**src/rtl/fifo_umbral.sv**
```systemverilog
// fifo_umbral: synchronous FIFO with programmable low/high watermark flags.
// Per-queue buffer whose flags feed the transaction-layer control FSM.
//
// Ports:
//   clk          single clock, rising edge
//   reset        synchronous active-low reset
//   push/pop     write/read requests
//   data_in      write data
//   umbral_bajo  low threshold  (almost_empty when count <= umbral_bajo)
//   umbral_alto  high threshold (almost_full  when count >= umbral_alto)
//   data_out     registered read data, valid one cycle after an accepted pop
//   valid_out    data_out holds the word popped in the previous cycle
//   empty/full   count == 0 / count == DEPTH
//   error        sticky overflow/underflow, cleared only by reset
//   count        current fill level 0..DEPTH
module fifo_umbral #(
  parameter int DATA_WIDTH = 6,
  parameter int DEPTH      = 8,
  parameter int ADDR_WIDTH = 3
) (
  input  logic                  clk,
  input  logic                  reset,
  input  logic                  push,
  input  logic                  pop,
  input  logic [DATA_WIDTH-1:0] data_in,
  input  logic [2:0]            umbral_bajo,
  input  logic [2:0]            umbral_alto,
  output logic [DATA_WIDTH-1:0] data_out,
  output logic                  valid_out,
  output logic                  empty,
  output logic                  full,
  output logic                  almost_empty,
  output logic                  almost_full,
  output logic                  error,
  output logic [ADDR_WIDTH:0]   count
);

  logic [DATA_WIDTH-1:0] mem [DEPTH];
  logic [ADDR_WIDTH-1:0] wr_ptr, rd_ptr;
  logic                  pop_ok, push_ok, ovf, unf;
  logic [ADDR_WIDTH:0]   bajo_ext, alto_ext;

  // A full FIFO still accepts a push when a pop frees a slot on the same edge.
  assign pop_ok  = pop && !empty;
  assign push_ok = push && (!full || pop_ok);
  assign ovf     = push && !push_ok;
  assign unf     = pop && empty;

  assign empty    = (count == '0);
  assign full     = (count == (ADDR_WIDTH+1)'(DEPTH));
  assign bajo_ext = (ADDR_WIDTH+1)'(umbral_bajo);
  assign alto_ext = (ADDR_WIDTH+1)'(umbral_alto);
  assign almost_empty = (count <= bajo_ext);
  assign almost_full  = (count >= alto_ext);

  // Storage is not reset; only gated so nothing is written in a reset cycle.
  always_ff @(posedge clk) begin
    if (reset && push_ok) mem[wr_ptr] <= data_in;
  end

  always_ff @(posedge clk) begin
    if (!reset) begin
      wr_ptr    <= '0;
      rd_ptr    <= '0;
      count     <= '0;
      data_out  <= '0;
      valid_out <= 1'b0;
      error     <= 1'b0;
    end else begin
      valid_out <= pop_ok;
      if (pop_ok) begin
        data_out <= mem[rd_ptr];
        rd_ptr   <= rd_ptr + 1'b1;
      end
      if (push_ok) wr_ptr <= wr_ptr + 1'b1;
      case ({push_ok, pop_ok})
        2'b10:   count <= count + 1'b1;
        2'b01:   count <= count - 1'b1;
        default: count <= count;
      endcase
      if (ovf || unf) error <= 1'b1;
    end
  end

endmodule

```
**config.mk**
```make
export PLATFORM = asap7
export DESIGN_NAME = fifo_umbral
export DESIGN_NICKNAME = d
export VERILOG_FILES = /design/src/rtl/fifo_umbral.sv
export SDC_FILE = /design/constraint.sdc
export NUM_CORES = 1
export LEC_CHECK = 0
export ABC_AREA = 1
export BUFFER_PORTS_ARGS = -buffer_cell BUFx2_ASAP7_75t_R
export CAP_MARGIN = 10
export CORE_MARGIN = 1
export CORE_UTILIZATION = 46
export CORNER = BC
export CTS_CLUSTER_DIAMETER = 25
export CTS_CLUSTER_SIZE = 28
export DETAILED_ROUTE_END_ITERATION = 10
export PLACE_DENSITY_LB_ADDON = 0.15
export SLEW_MARGIN = 20
export SYNTH_ARGS = -nofsm -noshare
export SYNTH_HDL_FRONTEND = slang
export SYNTH_SLANG_ARGS = --single-unit
```
**constraint.sdc**
```tcl
# times in ps, capacitances in fF
create_clock -name clk -period 208 [get_ports clk]
set_input_delay 10.4 -clock clk [delete_from_list [all_inputs] [get_ports clk]]
set_output_delay 10.4 -clock clk [all_outputs]
set_load 5 [all_outputs]
```
==> metrics.csv, run 1 <==
stage;metric;value;unit
outcome;status;complete, no violations;
placement;GPL Wtd Cong;0.559;
timing;Worst Setup Slack, final;6.19;ps
layout;area delta synth->final;14.4;%
worst_setup_path;cells on worst reg2reg path;8;
pwr;Design Power;2.10;mW
routing;DRT iter0 DRCs;43;
job;max_cap viols;0;
pwr;Comb pwr share;45.8;%
pwr;P_sw;813;uW
grt;largest net degree at the start of global routing;29;
clocking;insertion delay to the later sink of the worst-skew pair;46;ps
clocking;CTS tree;done;
timing;Setup Skew;2.57;ps
timing;fin crit share;97.0;%
timing;pins over their slew limit;0;
worst_setup_path;worst r2r dst;mem[6][2];
synthesis;count of cell types in the netlist;28;
synthesis;Post-Syn Area;53.7;um2
timing;minimum hold slack;0.650;ps
floorplanning;Die Height;12.8;um
worst_setup_path;CP Capture Type;flip-flop;
synthesis;syn nets;434;
timing;Achievable Freq;4960;MHz
placement;post-DP HPWL;749;um
synthesis;asr flop ratio synth;0;%
clocking;CTS max path bufs;2;
placement;DP Worst Slack;2.79;ps
worst_setup_path;R2R Path Start;count[0];
routing;number of iterations in the first detailed-routing pass;3;
worst_setup_path;crit path kind;flip-flop to flip-flop;
layout;n_diodes;0;
layout;fin util;54.3;%
routing;Avg Vias per Cell;6.41;
layout;ratio of cells with drive above 1 in the final layout;29.7;%
worst_setup_path;CP peak stage delay;48;ps
routing;vias;3581;
worst_hold_path;WHS Endpoint;mem[4][5];
timing;final hold vios;0;
floorplanning;Starting Density;47.5;%
placement;dpl cells;524;
floorplanning;core area;113;um2
timing;RSZ-0062 raised after global routing;false;
synthesis;syn_area_per_cell;0.129;um2
layout;FILL cells;610;
timing;final setup vio count;0;
worst_setup_path;crit-path cells;BUFx3 -> NAND2x2 -> NOR2x2 -> AOI21x1 -> AND2x4 -> BUFx6f -> NAND2x1 -> OAI21x1;
clocking;Worst-path clk slew;16;ps
synthesis;register bit total from synthesis;66;
worst_setup_path;crit start category;flip-flop;
pwr;Clock power frac;19.2;%
routing;Antenna Nets Post-Route;0;
timing;Slew HR;68.3;%
pwr;Pint;1.28;mW
worst_setup_path;R2R Setup Slk;6;ps
layout;most frequent cells in the layout;DFFHQNx1 (65), NOR2x1 (59), OAI21x1 (52);
layout;Non-Filler Instances;559;
pwr;Seq pwr share;35.0;%
routing;Wirelength per Cell;1.82;um
pwr;power density cells;34100;nW/um2
placement;DP Area;58.0;um2
floorplanning;num ports;32;
synthesis;commonest register cell after synthesis;DFFHQNx1;
clocking;H-tree levels;3;
worst_hold_path;WHS Path Cells;4;
placement;I/O Buffers;31;
grt;Total GRT Usage;8.01;%
clocking;CTS sink count;66;
worst_hold_path;HP Class;primary input to flip-flop;
grt;grt total ovfl;0;
synthesis;register area share after synthesis;35.8;%
layout;fin nets;493;
pwr;peak supply drop;19600;uV
synthesis;Gate Count Post-Synth;417;
layout;commonest non-fill, non-tap cell in the layout;DFFHQNx1;
worst_setup_path;CP required;242;ps
timing;crit path time final;202;ps
timing;Setup Total Neg Slack;0;ps
layout;design area;61.5;um2
floorplanning;num rows;39;
synthesis;synth warn;1;
pwr;leak pwr;37.5;nW
grt;global-route wire length before repair;1670;um
routing;DRC errors left;0;
worst_hold_path;Worst Hold Launch;data_in[5];
clocking;CTS Root Cell;BUFx4;
grt;vias in the first global route;3401;
clocking;TritonCTS Buffers;9;
worst_setup_path;CP max stage cell;DFFHQNx2;
floorplanning;Die ar.;164;um2
timing;Worst-Margin Slew;101;ps
worst_setup_path;Max FO, Critical Path;13;
pwr;Net Sw Frac;38.7;%
floorplanning;die width;12.8;um
worst_setup_path;crit path DAT;236;ps
routing;Post-Route WL;1020;um
-- power groups by stage --
stage	clock network, mW	registers, mW	logic [mW]
after floorplan	0	0.743	0.797
after global placement	0	0.752	0.942
after detailed placement	0	0.753	0.944
after CTS	0.405	0.735	0.956
after global routing	0.420	0.739	1.01
final	0.403	0.733	0.962
-- sequential cells by signal (all words and copies together) (netlist names) --
| register | cells |
|---|---|
| wr_ptr | 3 |
| mem | 48 |
| valid_out | 1 |
| error | 1 |
| count | 4 |
| data_out | 6 |
| rd_ptr | 3 |
-- metal layers --
metal / part of all wire (%) / track usage [%] / wire [um]
M7: 0 / 0 / 0
M6: 0 / 0 / 0
M5: 2.3 / 2.53 / 23
M4: 6.4 / 1.80 / 65
M3: 49 / 15.3 / 494
M2: 43 / 19.5 / 432
-- worst max path at each step --
stage          depth (start not counted)     start      endpoint  slack [ps]
6_report                               8  count[0]     mem[6][2]           6
4_1_cts                                6  count[0]  almost_empty           1
5_1_grt                                8  count[0]     mem[6][2]           1
3_5_place_dp                           9  count[3]      count[2]           3
3_3_place_gp                           9  count[3]      count[1]           6
2_1_floorplan                          8  count[3]     mem[0][1]           4
-- final cells by class --
class | instances | area (um2) | share of cell area [%]
flip-flops and latches | 66 | 19.3 | 31.3
well taps | 78 | 2.27 | 3.70
multi-input cells | 283 | 30.2 | 49.2
clock buffers | 16 | 1.95 | 3.18
repair buffers | 71 | 5.76 | 9.37
inverters | 45 | 2.00 | 3.25
-- cell usage after synthesis, types with 2 or more instances --
library cell,number,area (um2)
DFFHQNx1,66,19.2
NOR2x1,59,5.16
OAI21x1,52,6.07
INVx1,43,1.88
AO21x1,30,2.62
AOI21x1,30,3.50
OA21x2,28,2.86
NAND2x1,24,2.10
NOR3x1,18,2.89
BUFx2,15,1.09
NAND2x2,13,1.90
AND3x1,11,0.962
BUFx3,4,0.350
AND2x2,3,0.262
OR2x2,3,0.262
BUFx12f,2,0.525
BUFx6f,2,0.292
INVx2,2,0.117
NAND3x1,2,0.321
OA211x2,2,0.233
-- critical path: cells and delay by family (launching register included) --
family | cells | cell delay, ps
compound gates | 2 | 38
simple gates | 4 | 63
flops | 1 | 48
buf+inv | 2 | 37
-- logic make-up (layout without fill, tap and decap cells) --
family,count (synthesis),in the layout,synth area share (%)
AOI/OAI and AO/OA,143,143,28.7
and+or+nand+nor,137,137,26.7
buffers and inverters,68,132,7.92
DFF,66,66,35.8
adders and majority gates,2,2,0.624
xor gates and xnor gates,1,1,0.298
-- repair_timing --
action | 4_1_cts | 5_1_grt
setup buffers | 0 | 2
hold buffers | 16 | 1
endpoints found under the hold margin | 26 | 1
endpoints found under the setup margin | 0 | 7
gates resized for setup | 0 | 3
(Power assumes the default switching activity.)
==> inputs of run 2 (changes only) <==
- CORE_UTILIZATION: 46 -> 50
==> run 2 against run 1 <==
  * Maximum frequency rose by 1.6%
  * Via count rose by 1.6%
  * Core utilization rose by 4.1 points
  * Die area fell by 6.8%
  * Final cell count rose by 1.4%
  * Largest power group unchanged
  * Flip-flop and latch count did not move
  * Total power fell by 4.7%
  * Worst hold slack improved by 3.2 ps
  * Critical path depth rose by 1
  * Non-clock buffer count rose by 8
==> metrics.csv, run 2 (synthesis gave the netlist of run 1 again) <==
stage;metric;value;unit
outcome;status;complete, no violations;
timing;Setup Total Neg Slack;0;ps
timing;final setup vio count;0;
routing;vias;3637;
layout;Most flops, register;mem;
floorplanning;Die Height;12.4;um
worst_hold_path;WHS Path Cells;4;
placement;GPL Wtd Cong;0.560;
pwr;Design Power;2.00;mW
floorplanning;Die ar.;153;um2
placement;I/O Buffers;31;
layout;FILL cells;567;
worst_hold_path;Worst Hold Launch;data_in[5];
layout;n_diodes;0;
worst_setup_path;cells on worst reg2reg path;9;
pwr;peak supply drop;12300;uV
routing;Avg Vias per Cell;6.41;
placement;DP Worst Slack;-1.37;ps
timing;Achievable Freq;5030;MHz
routing;Post-Route WL;1030;um
timing;final hold vios;0;
timing;Worst-Margin Slew;102;ps
worst_setup_path;R2R Setup Slk;9;ps
worst_setup_path;crit path DAT;236;ps
clocking;CTS tree;done;
routing;number of iterations in the first detailed-routing pass;3;
clocking;insertion delay to the later sink of the worst-skew pair;46;ps
routing;DRC errors left;0;
placement;post-DP HPWL;740;um
grt;vias in the first global route;3401;
floorplanning;Starting Density;50.8;%
layout;Largest register FFs;48;
routing;Antenna Nets Post-Route;0;
layout;Largest regs;mem: 48 flops, data_out: 6 flops, count: 4 flops;
floorplanning;num rows;38;
worst_setup_path;end of the critical path;mem[0][3];
worst_hold_path;HP Class;primary input to flip-flop;
worst_setup_path;CP required;245;ps
worst_setup_path;Setup crit start;count[3];
clocking;TritonCTS Buffers;9;
timing;Slew HR;68.0;%
clocking;CTS Root Cell;BUFx2;
timing;Worst Setup Slack, final;9.27;ps
worst_setup_path;crit start category;flip-flop;
worst_setup_path;crit path kind;flip-flop to flip-flop;
grt;largest net degree at the start of global routing;34;
layout;fin nets;503;
floorplanning;die width;12.4;um
clocking;CTS max path bufs;2;
grt;Total GRT Usage;8.59;%
floorplanning;core area;106;um2
routing;Wirelength per Cell;1.81;um
timing;Setup Skew;4.22;ps
worst_setup_path;R2R Path Start;count[3];
floorplanning;num ports;32;
worst_setup_path;Max FO, Critical Path;17;
timing;pins over their slew limit;0;
timing;RSZ-0062 raised after global routing;false;
layout;Non-Filler Instances;567;
routing;DRT iter0 DRCs;50;
clocking;Worst-path clk slew;25;ps
placement;dpl cells;520;
layout;commonest non-fill, non-tap cell in the layout;DFFHQNx1;
grt;global-route wire length before repair;1650;um
timing;fin crit share;95.5;%
pwr;leak pwr;38.0;nW
worst_setup_path;CP Capture Type;flip-flop;
layout;area delta synth->final;15.0;%
worst_setup_path;worst r2r dst;mem[0][3];
layout;ratio of cells with drive above 1 in the final layout;30.8;%
pwr;power density cells;32300;nW/um2
grt;grt total ovfl;0;
clocking;CTS sink count;66;
clocking;H-tree levels;3;
job;max_cap viols;0;
timing;crit path time final;199;ps
layout;most frequent cells in the layout;DFFHQNx1 (66), BUFx2 (60), NOR2x1 (59);
## run 2: cell types whose count changed in the layout (fill, tap and decap cells not counted), sizes merged
cell	before	now
BUF	87	94
NAND2	37	39
INV	45	46
## run 2: per-stage QoR
stage | hold slack, ps | area [um2] | util [%]
final | 3.85 | 61.8 | 58.4
after global routing | 2.00 | 61.8 | 58.4
after CTS | 2.55 | 60.7 | 57.4
after detailed placement | 35.3 | 57.8 | 54.6
after global placement | 34.8 | 57.8 | 54.6
after floorplan | 16.9 | 53.7 | -
## run 2: repair_timing
action                                 CTS  global route
setup endpoints to repair                1            13
cloned                                   0             2
resized for setup                        0             2
setup buffers                            2             9
pin swaps                                0             3
hold buffers                            18             0
endpoints found under the hold margin   45             0
## run 2: metal layers
metal | vias up | wire length (um) | GRT usage, %
M7 | - | 0 | 0
M6 | 0 | 0 | 0
M5 | 0 | 33 | 2.94
M4 | 33 | 69 | 2.11
M3 | 132 | 509 | 16.9
M2 | 1967 | 415 | 20.1
M1 | 1505 | - | -
## run 2: critical path, cell delays in order, from the launching register on
cell and delay (ps):
DFFHQNx1 51, INVx2 12, NAND2x2 11, NOR2x2 9, AOI21x1 20, BUFx3 19, NAND3x1 10, BUFx6f 22
OA21x2 22, NOR2x1 7
## run 2: how the worst min path moves through the flow
stage / endpoint / slack (ps)
after floorplan: mem[0][0] / 17
after global placement: count[3] / 35
after detailed placement: count[3] / 35
after CTS: mem[5][5] / 3
after global routing: mem[5][0] / 2
final: mem[5][5] / 4
## run 2: final cells by class
cell class	instances	area (um2)	area share, %
well taps	76	2.22	3.59
inverters	45	2.00	3.23
flip-flops and latches	66	19.2	31.1
repair buffers	79	6.44	10.4
clock buffers	15	1.34	2.17
clock inverters	1	0.0729	0.118
multi-input cells	285	30.5	49.3
## run 2: power breakdown
| group | switching, mW | internal, mW |
|---|---|---|
| Sequential | 0.0667 | 0.662 |
| Combinational | 0.575 | 0.389 |
| Clock | 0.172 | 0.133 |
==> inputs of run 3 (changes only) <==
- clock period: 208 -> 190 ps (I/O delays scaled with it)
==> run 3 against run 2 <==
  * The run now ends with setup timing unresolved
  * Final cell count up 1.4%
  * Flip-flop and latch count unchanged
  * Core utilization increased by 2.0 points
==> metrics.csv, run 3 (synthesis gave the netlist of run 1 again) <==
stage;metric;value;unit
worst_setup_path;crit-path cells;BUFx6f -> OR2x2 -> MAJx2 -> AO21x1 -> AND3x1 -> BUFx3;
timing;crit path time final;198;ps
timing;final hold vios;0;
clocking;H-tree levels;3;
worst_setup_path;crit path kind;flip-flop to primary output;
placement;post-DP HPWL;747;um
routing;DRT iter0 DRCs;65;
clocking;CTS sink count;66;
grt;Total GRT Usage;9.01;%
routing;Avg Vias per Cell;6.66;
routing;Post-Route WL;1080;um
pwr;power density cells;36200;nW/um2
timing;Achievable Freq;5060;MHz
layout;ratio of cells with drive above 1 in the final layout;33.7;%
placement;DP Worst Slack;-1.62;ps
floorplanning;Die Height;12.4;um
clocking;insertion delay to the later sink of the worst-skew pair;46;ps
layout;fin nets;512;
layout;FILL cells;540;
floorplanning;die width;12.4;um
placement;DP Area;58.6;um2
clocking;CTS Root Cell;BUFx2;
timing;Worst Setup Slack, final;-7.76;ps
worst_setup_path;crit path DAT;188;ps
worst_setup_path;Max FO, Critical Path;2;
worst_setup_path;CP max stage cell;DFFHQNx2;
floorplanning;core area;106;um2
floorplanning;num ports;32;
timing;pins over their slew limit;0;
floorplanning;Die ar.;153;um2
layout;Storage cell area;19.3;um2
layout;fin util;60.4;%
worst_setup_path;family with the most delay on the worst path;flip-flops;
clocking;CTS max path bufs;2;
grt;grt total ovfl;0;
worst_setup_path;crit path buf inv count;2;
layout;Most flops, register;mem;
layout;Non-Filler Instances;575;
layout;Largest register FFs;48;
clocking;Worst-path clk slew;25;ps
outcome;violations in the final reports;setup timing;
layout;area of the multi-input gates;30.7;um2
pwr;peak supply drop;14400;uV
pwr;leak pwr;40.9;nW
grt;largest net degree at the start of global routing;29;
timing;Worst-Margin Slew;63.4;ps
clocking;TritonCTS Buffers;9;
worst_setup_path;crit start category;flip-flop;
grt;global-route wire length before repair;1720;um
outcome;status;complete, but fails checks;
floorplanning;num rows;38;
worst_hold_path;HP Class;primary input to flip-flop;
layout;Largest regs;mem: 48 flops, data_out: 6 flops, count: 4 flops;
routing;Antenna Nets Post-Route;0;
clocking;CTS tree;done;
placement;dpl cells;526;
job;max_cap viols;0;
worst_setup_path;CP required;181;ps
worst_setup_path;CP Capture Type;primary output;
placement;GPL Wtd Cong;0.541;
grt;vias in the first global route;3555;
routing;number of iterations in the first detailed-routing pass;3;
layout;n_diodes;0;
layout;area delta synth->final;18.9;%
layout;design area;63.9;um2
routing;vias;3827;
timing;fin crit share;104;%
placement;I/O Buffers;31;
timing;RSZ-0062 raised after global routing;true;
timing;Setup Skew;3.19;ps
routing;DRC errors left;0;
routing;Wirelength per Cell;1.88;um
layout;commonest non-fill, non-tap cell in the layout;DFFHQNx1;
timing;final setup vio count;2;
timing;Slew HR;80.2;%
worst_setup_path;CP peak stage delay;49;ps
layout;most frequent cells in the layout;DFFHQNx1 (63), NOR2x1 (59), BUFx2 (56);
floorplanning;Starting Density;50.8;%
## run 3: cell count changes in the layout (fill, tap and decap cells not counted), sizes merged
cell and change:
AND2 +1, BUF +10, INV -1, NAND2 -2
## run 3: cell type report
class / count / area share (%)
flip-flops and latches: 66 / 30.2
clock buffers: 15 / 2.71
repair buffers: 89 / 12.3
inverters: 45 / 3.24
multi-input cells: 284 / 48.1
well taps: 76 / 3.47
## run 3: metal layers
layer | wire (um) | share of wire, % | track usage [%] | vias to the layer above
M1 | - | - | - | 1520
M2 | 418 | 39 | 20.0 | 2121
M3 | 562 | 52 | 18.8 | 155
M4 | 73 | 6.8 | 2.11 | 29
M5 | 26 | 2.4 | 2.89 | 2
M6 | 0 | 0 | 0 | 0
M7 | 0 | 0 | 0 | -
## run 3: final timing paths
path                    from            to  slack (ps)  cells after the start
setup / recovery    count[0]  almost_empty          -8                      6
hold reg to reg    mem[0][4]     mem[0][4]          46                      2
setup reg to reg    count[0]      count[2]          -6                      9
hold / removal    data_in[5]     mem[6][5]           4                      4
## run 3: timing repair
action	in CTS	in global routing
pin swaps	8	6
hold buffers	17	0
cloned	0	3
gates resized for setup	5	12
setup buffers	6	8
endpoints found under the setup margin	6	35
hold endpoints to repair	50	0
## run 3: worst min-delay path: stages
cell and delay [ps]:
BUFx2 11, BUFx2 15, INVx1 20, OAI21x1 9
## run 3: report_power, final
part / leakage (nW) / internal, mW / switching, mW
Sequential: 9.83 / 0.727 / 0.0747
Clock: 1.39 / 0.217 / 0.186
Combinational: 29.7 / 0.466 / 0.644
## run 3: stage by stage
| step | hold WS [ps] | total power [mW] | TNS, ps |
|---|---|---|---|
| floorplan | 11.9 | 1.69 | -290 |
| global placement | 33.2 | 1.87 | -1.27 |
| detailed placement | 33.3 | 1.88 | -5.37 |
| CTS | 2.14 | 2.30 | -16.7 |
| global route | 1.47 | 2.39 | -71.3 |
| finish | 4.48 | 2.32 | -13.9 |
